--- src/rtl/regfile_arb_pkg.sv ---
// Shared types and defaults for the register-file read arbiter.
// Combinational helpers only; no latency or backpressure of its own.
package regfile_arb_pkg;

  localparam int NUM_REQ_DEF = 4;
  localparam int ADDR_W_DEF  = 5;
  localparam int DATA_W_DEF  = 32;

  typedef enum logic {
    EMPTY = 1'b0,
    FULL  = 1'b1
  } slot_state_e;

  function automatic int clog2(input int n);
    int r;
    r = 0;
    for (int i = 0; i < 31; i++) begin
      if ((1 << i) < n) r = i + 1;
    end
    return r;
  endfunction

endpackage

--- src/rtl/rr_priority_picker.sv ---
// Round-robin picker: first set request at or after rr_ptr, wrapping modulo NUM_REQ.
// Purely combinational, zero latency; no backpressure.
module rr_priority_picker #(
  parameter int NUM_REQ = 4,
  parameter int ID_W    = 2
) (
  input  logic [NUM_REQ-1:0] req,
  input  logic [ID_W-1:0]    rr_ptr,
  output logic [NUM_REQ-1:0] grant_onehot,
  output logic [ID_W-1:0]    grant_idx,
  output logic               any_grant
);

  logic [2*NUM_REQ-1:0] dbl;
  logic [NUM_REQ-1:0]   rot;
  logic [ID_W-1:0]      off_sel;
  logic [ID_W:0]        sum;

  always_comb begin
    dbl     = {req, req} >> rr_ptr;
    rot     = dbl[NUM_REQ-1:0];
    off_sel = '0;
    // Descending scan so the smallest offset from rr_ptr wins.
    for (int off = NUM_REQ - 1; off >= 0; off--) begin
      if (rot[off]) off_sel = ID_W'(off);
    end
    any_grant = |req;
    sum = {1'b0, rr_ptr} + {1'b0, off_sel};
    if (sum >= (ID_W + 1)'(NUM_REQ)) sum = sum - (ID_W + 1)'(NUM_REQ);
    grant_idx    = sum[ID_W-1:0];
    grant_onehot = any_grant ? (NUM_REQ'(1) << grant_idx) : '0;
  end

endmodule

--- src/rtl/regfile_read_arbiter.sv ---
// Round-robin share of the 32-entry register read port; grant in T, registered rsp_valid in T+1.
// Grants stall while the response slot is FULL and rsp_ready is low; consume+grant in one cycle has no bubble.
module regfile_read_arbiter
  import regfile_arb_pkg::*;
#(
  parameter int NUM_REQ = NUM_REQ_DEF,
  parameter int ADDR_W  = ADDR_W_DEF,
  parameter int DATA_W  = DATA_W_DEF
) (
  input  logic                      clk,
  input  logic                      reset,
  input  logic [NUM_REQ-1:0]        req_valid,
  input  logic [NUM_REQ*ADDR_W-1:0] req_addr,
  output logic [NUM_REQ-1:0]        req_ready,
  output logic [ADDR_W-1:0]         mux_sel,
  input  logic [DATA_W-1:0]         mux_data,
  output logic                      rsp_valid,
  output logic [clog2(NUM_REQ)-1:0] rsp_id,
  output logic [ADDR_W-1:0]         rsp_addr,
  output logic [DATA_W-1:0]         rsp_data,
  input  logic                      rsp_ready
);

  localparam int ID_W = clog2(NUM_REQ);

  slot_state_e         state_q, state_d;
  logic [ID_W-1:0]     rr_ptr_q, rr_ptr_d;
  logic [ID_W-1:0]     rsp_id_q, rsp_id_d;
  logic [ADDR_W-1:0]   rsp_addr_q, rsp_addr_d;
  logic [DATA_W-1:0]   rsp_data_q, rsp_data_d;

  logic [NUM_REQ-1:0]  pick_onehot;
  logic [ID_W-1:0]     pick_idx;
  logic                pick_any;
  logic                can_accept;
  logic                grant;

  rr_priority_picker #(
    .NUM_REQ (NUM_REQ),
    .ID_W    (ID_W)
  ) u_picker (
    .req          (req_valid),
    .rr_ptr       (rr_ptr_q),
    .grant_onehot (pick_onehot),
    .grant_idx    (pick_idx),
    .any_grant    (pick_any)
  );

  always_comb begin
    can_accept = (state_q == EMPTY) || rsp_ready;
    grant      = can_accept && pick_any;
    req_ready  = grant ? pick_onehot : '0;
    mux_sel    = grant ? req_addr[pick_idx*ADDR_W +: ADDR_W] : '0;

    state_d    = state_q;
    rr_ptr_d   = rr_ptr_q;
    rsp_id_d   = rsp_id_q;
    rsp_addr_d = rsp_addr_q;
    rsp_data_d = rsp_data_q;

    if (grant) begin
      state_d    = FULL;
      rsp_id_d   = pick_idx;
      rsp_addr_d = mux_sel;
      rsp_data_d = mux_data;
      rr_ptr_d   = (pick_idx == ID_W'(NUM_REQ - 1)) ? '0 : pick_idx + ID_W'(1);
    end else if (state_q == FULL && rsp_ready) begin
      state_d = EMPTY;
    end
  end

  always_ff @(posedge clk) begin
    if (reset) begin
      state_q    <= EMPTY;
      rr_ptr_q   <= '0;
      rsp_id_q   <= '0;
      rsp_addr_q <= '0;
      rsp_data_q <= '0;
    end else begin
      state_q    <= state_d;
      rr_ptr_q   <= rr_ptr_d;
      rsp_id_q   <= rsp_id_d;
      rsp_addr_q <= rsp_addr_d;
      rsp_data_q <= rsp_data_d;
    end
  end

  assign rsp_valid = (state_q == FULL);
  assign rsp_id    = rsp_id_q;
  assign rsp_addr  = rsp_addr_q;
  assign rsp_data  = rsp_data_q;

endmodule

--- config.mk ---
export PLATFORM = ihp-sg13g2
export DESIGN_NAME = regfile_read_arbiter
export DESIGN_NICKNAME = d
export VERILOG_FILES = /design/src/rtl/regfile_arb_pkg.sv /design/src/rtl/rr_priority_picker.sv /design/src/rtl/regfile_read_arbiter.sv
export SDC_FILE = /design/constraint.sdc
export NUM_CORES = 1
export LEC_CHECK = 0
export BUFFER_PORTS_ARGS = -buffer_cell sg13g2_buf_2
export CORE_ASPECT_RATIO = 0.9
export CORE_MARGIN = 22
export CORE_UTILIZATION = 45
export CTS_BUF_LIST = sg13g2_buf_2
export DETAILED_ROUTE_END_ITERATION = 8
export PLACE_DENSITY = 0.75
export SLEW_MARGIN = 0
export SYNTH_ARGS = -nofsm -noshare
export SYNTH_HDL_FRONTEND = slang
export SYNTH_HIERARCHICAL = 1
export SYNTH_SLANG_ARGS = --single-unit
--- constraint.sdc ---
create_clock -name clk -period 2.1 [get_ports clk]
set_input_delay 0.21 -clock clk [delete_from_list [all_inputs] [get_ports clk]]
set_output_delay 0.21 -clock clk [all_outputs]
set_load 0.02 [all_outputs]
Word-level counts from Yosys, hierarchy flattened
Cells that the tools add are included.

Register bits: 42. Bits of input ports: 59. Word-level logic and storage cells: 31.

$add $sub $neg: 3. Multipliers: 1. $lt $le $gt $ge: 1. Eq/ne operators: 1. Shifts and indexed selects: 3. Multiplexer cells: 11. Bitwise operators: 1. Reductions and logical operators: 5.

Operator list (number): $shiftx 20x6->5 (1); $mux 2 (6); $mux 4 (2); $shr 8x2->4 (1); $mul 2x3->5 const B (1); $mux 5 (1); $reduce_or 4->1 (1); $shl 1x2->4 const A (1); $add 2x2->3 (1); $ge 3x3->1 const B (1); $add 2x1->2 const B (1); $eq 2x2->1 const B (1); $logic_and 1x1->1 (2); $mux 1 (2); $reduce_bool 2->1 (1); $sub 2x1->2 const B (1); $logic_or 1x1->1 (1); $not 1->1 (1).

Depth between registers and ports, before layout
Gate-level depths: netlist (run 1).

Word-level depth: 11. Mapped depth: 8. Gate-level depth less buffers: 7.

Hierarchy
Netlist (run 1), hierarchy kept.

Modules (own cells, without submodules): regfile_read_arbiter (times used 1, cells an instance 212, area each 3893.7 um^2, sequential area each 2057.5 um^2); rr_priority_picker (times used 1, cells an instance 33, area each 319.3 um^2, sequential area each 0.0 um^2).

Worst setup path before layout (run 1)
OpenSTA, ideal clock, no wires.

Kind: register to output. Start: register rr_ptr_q[1]. End: output port mux_sel[0]. Arrival time: 1195 ps. Required time: 1890 ps. Setup slack: 695 ps. Stages on the path, launching flop included: 9. Path through: dfrbpq_1 -> inv_4 -> o21ai_1 -> nand2_1 -> a221oi_1 -> buf_16 -> mux4_1 -> nand3_1 -> inv_1.

Longest elaborated chain between the ends: 11.

Ends and longest elaborated chain: start, declared (RTL line regfile_read_arbiter.sv:27) `logic [ID_W-1:0] rr_ptr_q, rr_ptr_d;`; start signal, assigned (RTL line regfile_read_arbiter.sv:81) `rr_ptr_q <= rr_ptr_d;`; $shr 8x2->4 (RTL line rr_priority_picker.sv:20) `dbl = {req, req} >> rr_ptr;`; $mux 2 (4 in series) (RTL line rr_priority_picker.sv:25) `if (rot[off]) off_sel = ID_W'(off);`; $add 2x2->3 (*) (RTL line rr_priority_picker.sv:28) `sum = {1'b0, rr_ptr} + {1'b0, off_sel};`; $ge 3x3->1 / $sub 2x1->2 (equally long branches) (RTL line rr_priority_picker.sv:29) `if (sum >= (ID_W + 1)'(NUM_REQ)) sum = sum - (ID_W + 1)'(NUM_REQ);`; $mux 2 (*) (RTL line rr_priority_picker.sv:29); named net pick_idx[0] (RTL line regfile_read_arbiter.sv:33) `logic [ID_W-1:0] pick_idx;`; $mul 2x3->5 (*) (RTL line regfile_read_arbiter.sv:53) `mux_sel = grant ? req_addr[pick_idx*ADDR_W +: ADDR_W] : '0;`; $shiftx 20x6->5 (*) (RTL line regfile_read_arbiter.sv:53); $mux 5 (*) (RTL line regfile_read_arbiter.sv:53); end, declared (RTL line regfile_read_arbiter.sv:15) `output logic [ADDR_W-1:0] mux_sel,`.

Mark *: on every way through the listed nets, which the timed path passes. The rest lies on a longest branch.

Worst setup path in the final report (run 1)
Start: register rr_ptr_q[0]. End: output port mux_sel[2].

Same word-level chain as after synthesis.

==> metrics, run 1 <==
outcome complete, no violations; Layout Skew 0.00697 ns; count leader, synth o21ai_1; die area 19,800 um^2; final worst slack 0.270 ns; CTS tree done; die height 136 um; CTS Buf Count 9; pre-CTS WS 0.431 ns; largest net degree at the start of global routing 9; Compound-Gate Fraction of Synth Area 21.1%; worst path arrival time 1.62 ns; xor and xnor area share after synthesis 0.345%; Synth top cells by count o21ai_1, a21oi_1, dfrbpq_1; wire length on Metal3 5080 um; TritonCTS Sinks 42; row count 24; Residual DRC 0; Max VDD drop 4720 uV; Via Count 2,308; startpoint types flop; Routed WL per cell 25.9 um; die span in x 146 um; final setup fails 0; combinational power share 19.9%; area leader, netlist dfrbpq_1; vias in the first global route 2,402; Hold Buf Count CTS 0; slowest CP cell mux4_1; Initial DRC Count 181; Gate Count Post-Synth 245; Starting Density 45.6%; Netlist cell types 28; mux contribution to synthesized area 4.95%; RSZ-0062 raised after global routing false; Overall Global Routing Usage 7.39%; yosys warns 4; DRT Pass-1 Iters 4; cell area after synthesis 4210 um^2; initial antenna violation count 0; CP Data Required Time 1.89 ns; Max stage delay on crit path 0.27 ns; Clock Latency Late Sink 0.27 ns; Syn-to-layout area delta 28.8%; critical path class flop to output pin; share of layout cells above drive strength 1 29.8%; Seq pwr share 64.9%; Pleak 0.260 uW; max_cap viols 0; sw frac 22.4%; CTS max path bufs 2; CTS Root Cell buf_2; post-synthesis sequential area ratio 48.8%; syn_area_per_cell 17.2 um^2; Slew HR 91.7%; combinational family with the most area after synthesis compound AO/OA/AOI/OAI gates; Final Hold Vio Count 0; share of the synthesized area in the top cell type 48.8%; GR Overflow Total 0; vias per inst 5.59; port bufs 107; Min-Delay Path Class input pin to flop; routed wire length 10,700 um; Final Slew Violations 0; Crit. End Element output pin; Post-CTS Setup Repair Bufs 0; period utilisation layout 87.1%; overall power 1810 uW; Top Ports 108; Worst-Margin Slew 0.208 ns; Worst Path Max Fanout 8; H-tree depth 3; power per cell area 333 nW/um^2; final core utilization 58.8%; Synth Flop Type dfrbpq_1; Buf/Inv on CP 4; #FFs+latches synth 42; DRT Metal2 WL 5330 um; Area contributors post-synth dfrbpq_1, o21ai_1, a21oi_1; min Tclk post-route 1.83 ns; n_taps 0; f_max 546 MHz; crit path cell chain inv_1, o21ai_1, nand2_1, a221oi_1, buf_2, mux4_1, nand3_1, inv_1, buf_2; DR WL Metal4 282 um; power share of the clock group 15.2%; P_sw 405 uW; ANT cells 0; detailed placement HPWL 8740 um; Int Pwr 1400 uW; CP delay by family, top buffers and inverters; Post-DRT Antenna Nets 0; Layout Nets 468; placer congestion estimate 0.592; core area 9230 um^2; first-pass GRT wire length 16,000 um; max-fanout violation count 0; number of gates resized after cts 0; Worst-path clk slew 0.07 ns; setup TNS 0 ns; simple-gate portion of the synthesized area 13.5%
## worst min-delay path, delay by kind of cell
kind / cells / cell delay [ns]
AO/OA/AOI/OAI: 1 / 0.05
buffers and inverters: 1 / 0.06
AND/OR/NAND/NOR: 1 / 0.03
## sequential cells by signal, summed over array words and instances, names as in the netlist
register	flops
rsp_data	32
rsp_addr	5
rr_ptr_q	2
rsp_id	2
rsp_valid	1
## cells by family (layout without fill, tap and decap cells)
logic type	count (synthesis)	in the layout
AO/OA/AOI/OAI	95	95
flip-flops	42	42
XOR/XNOR	1	1
AND/OR/NAND/NOR	62	62
multiplexers	6	6
other	1	42
buffers and inverters	38	165
## area by class of cell
class / instances / area, um^2
fillers: 539 / 3800
flip-flops and latches: 42 / 2060
multi-input cells: 164 / 1680
repair buffers: 138 / 1200
tie cells: 42 / 305
clock buffers: 9 / 81.6
inverters: 12 / 74.4
clock inverters: 6 / 32.7
## through the flow
step | cells | hold slack [ns] | area (um^2)
6_report | 413 | 0.104 | 5430
5_1_grt | 413 | 0.0786 | 5430
4_1_cts | 413 | 0.0980 | 5430
3_5_place_dp | 398 | 0.299 | 5310
3_3_place_gp | 398 | 0.293 | 5310
2_1_floorplan | 286 | 0.317 | 4510
## cells in the final DEF (no fill, tap or decap)
cell / synthesis / final
buf_1: 8 / 30
xor2_1: 1 / 1
a21o_1: 2 / 2
buf_2: 5 / 117
nand2b_1: 3 / 3
or2_1: 3 / 3
tiehi: 1 / 42
o21ai_1: 45 / 45
nor2_1: 3 / 3
mux2_1: 1 / 1
and2_1: 4 / 4
inv_1: 9 / 15
mux4_1: 5 / 5
nand3b_1: 1 / 1
or3_2: 1 / 1
nand3_1: 40 / 40
nor3_1: 2 / 2
inv_2: 2 / 2
a21oi_1: 44 / 44
nand2_1: 3 / 3
inv_4: 1 / 1
a22oi_1: 1 / 1
dfrbpq_1: 42 / 42
nor2b_2: 2 / 2
a221oi_1: 3 / 3
## per-layer routing
metal | vias up | part of all wire (%) | track usage, %
Metal1 | 1199 | - | -
Metal2 | 1044 | 50 | 18.4
Metal3 | 63 | 48 | 12.1
Metal4 | 2 | 2.6 | 0
Metal5 | - | 0.037 | 0
## power groups by stage
stage	Combinational [uW]	Clock, uW	Sequential (uW)
floorplan	211	0	1220
global placement	353	0	1190
detailed placement	358	0	1190
CTS	359	283	1170
global route	390	314	1170
finish	359	274	1170
## final timing paths
check	from	end	slack [ns]	cells after the start
worst max register to register	rr_ptr_q[0]	rsp_addr[2]	0.69	8
worst max-delay path	rr_ptr_q[0]	mux_sel[2]	0.27	9
worst min-delay path	mux_data[16]	rsp_data[16]	0.10	3
worst min register to register	rsp_data[26]	rsp_data[26]	0.32	2
(Power assumes the default switching activity.)
==> inputs of run 2 (changes only) <==
==> constraint.sdc (replaced) <==
create_clock -name clk -period 2.1 [get_ports clk]
set_input_delay 0.105 -clock clk [delete_from_list [all_inputs] [get_ports clk]]
set_output_delay 0.105 -clock clk [all_outputs]
set_load 0.02 [all_outputs]
==> run 2 against run 1 <==
Against the previous run: utilization grew 2.9 points; clock-buffer cell count is the same; clock skew grew 0.0029 ns; final area grew 4.9%; non-clock buffer count grew 17; final cell count grew 4.1%; first-iteration DRC count shrank 28%; critical path depth is the same; wire length grew 0.29%; critical path type unchanged.
==> metrics, run 2 (synthesis results as in run 1) <==
n_taps 0 (unchanged); hold slack 0.0200 ns (was 0.104 ns); first-pass GRT wire length 15,600 um (was 16,000 um); Initial DRC Count 131 (was 181); GR Overflow Total 0 (unchanged); Placed Instances 399 (was 398); Starting Density 45.6% (unchanged); Clock Latency Late Sink 0.26 ns (was 0.27 ns); Crit. End Element output pin (unchanged); CTS Root Cell buf_2 (unchanged); Top Ports 108 (unchanged); Worst Path Max Fanout 8 (unchanged); area of the multi-input gates 1680 um^2 (unchanged); register area 2060 um^2 (unchanged); CTS max path bufs 2 (unchanged); share of layout cells above drive strength 1 28.4% (was 29.8%); placer congestion estimate 0.602 (was 0.592); max-fanout violation count 0 (unchanged); max_cap viols 0 (unchanged); Buf/Inv on CP 4 (unchanged); Routed WL per cell 25.0 um (was 25.9 um); outcome complete, no violations (unchanged); detailed placement HPWL 8530 um (was 8740 um); CP Data Required Time 2.00 ns (was 1.89 ns); Post-DRT Antenna Nets 0 (unchanged); port bufs 107 (unchanged); Via Count 2,249 (was 2,308); CP delay by family, top buffers and inverters (unchanged); vias per inst 5.23 (was 5.59); Syn-to-layout area delta 35.1% (was 28.8%); worst path arrival time 1.74 ns (was 1.62 ns); largest net degree at the start of global routing 9 (unchanged); ANT cells 0 (unchanged); Final Hold Vio Count 0 (unchanged); die span in x 146 um (unchanged); die height 136 um (unchanged); die area 19,800 um^2 (unchanged); final core utilization 61.7% (was 58.8%); slowest CP cell buf_1 (was mux4_1); CTS tree done (unchanged); Pleak 0.250 uW (was 0.260 uW); Layout Nets 485 (was 468); max reg flops 32 (unchanged); most frequent cells in the layout buf_2, o21ai_1, a21oi_1 (unchanged); Final Slew Violations 0 (unchanged); Final Non-Filler Cells 430 (was 413); routed wire length 10,700 um (about the same); min Tclk post-route 1.84 ns (was 1.83 ns); most common cell after layout, fill and taps aside buf_2 (unchanged); Slew HR 86.9% (was 91.7%); Layout Skew 0.00986 ns (was 0.00697 ns); # fillers 519 (was 539); overall power 1820 uW (was 1810 uW); Worst-Margin Slew 0.328 ns (was 0.208 ns); most used cell along the critical path inv_1; RSZ-0062 raised after global routing false (unchanged); Min-Delay Path Class input pin to flop (unchanged); DRT Pass-1 Iters 4 (unchanged); period utilisation layout 87.8% (was 87.1%); f_max 542 MHz (was 546 MHz); vias in the first global route 2,308 (was 2,402); power per cell area 320 nW/um^2 (was 333 nW/um^2); Hold Buf Count CTS 0 (unchanged); setup TNS 0 ns (unchanged); Max VDD drop 3380 uV (was 4720 uV); Residual DRC 0 (unchanged); CTS Buf Count 9 (unchanged); Max stage delay on crit path 0.31 ns (was 0.27 ns); core area 9230 um^2 (unchanged); initial antenna violation count 0 (unchanged); Overall Global Routing Usage 7.16% (was 7.39%); TritonCTS Sinks 42 (unchanged); Post-CTS Setup Repair Bufs 0 (unchanged); row count 24 (unchanged); startpoint types flop (unchanged); crit path cell chain inv_1, o21ai_1, nand2_1, a221oi_1, buf_1, mux4_1, nand3_1, inv_1, buf_2 (was inv_1, o21ai_1, nand2_1, a221oi_1, buf_2, mux4_1, nand3_1, inv_1, buf_2); number of gates resized after cts 0 (unchanged); critical path class flop to output pin (unchanged); Worst-path clk slew 0.07 ns (about the same); H-tree depth 3 (unchanged); final setup fails 0 (unchanged)
run 2: changes by cell type in the layout (fill, tap and decap cells not counted), sizes merged:
cell,change
buf,+1
dlygate4sd3,+16
run 2: layer usage:
layer | track usage (%) | routed length (um) | vias up
Metal4 | 0 | 139 | 0
Metal3 | 11.9 | 5060 | 29
Metal2 | 17.6 | 5530 | 992
Metal5 | 0 | 0 | -
Metal1 | - | - | 1228
run 2: per-stage QoR:
stage	cell area, um^2	worst slack [ns]
2_1_floorplan	4510	0.800
3_3_place_gp	5320	0.622
3_5_place_dp	5320	0.576
4_1_cts	5430	0.268
5_1_grt	5690	0.118
6_report	5690	0.256
run 2: final timing paths:
kind	startpoint	to	slack [ns]	cells past startpoint
max reg2reg	rr_ptr_q[0]	rsp_addr[4]	0.58	8
max	rr_ptr_q[0]	mux_sel[4]	0.26	9
min	mux_data[26]	rsp_data[26]	0.02	3
min reg2reg	rsp_data[17]	rsp_data[17]	0.31	2
run 2: layout make-up:
class                           count  area share (%)
Sequential cell                    42            36.1
Multi-Input combinational cell    164            29.5
Inverter                           12            1.31
Tie cell                           42            5.35
Clock buffer                        9            1.43
Timing Repair Buffer              155            25.7
Clock inverter                      6           0.574
run 2: worst min-delay path, cell delays in order:
cell     delay [ns]
buf_2          0.06
nand3_1        0.03
a21oi_1        0.05
run 2: where the power goes:
group,switching [uW],total [uW],internal (uW)
Sequential,23.6,1170,1150
Clock,179,273,93.3
Combinational,201,377,177
Total,404,1820,1420
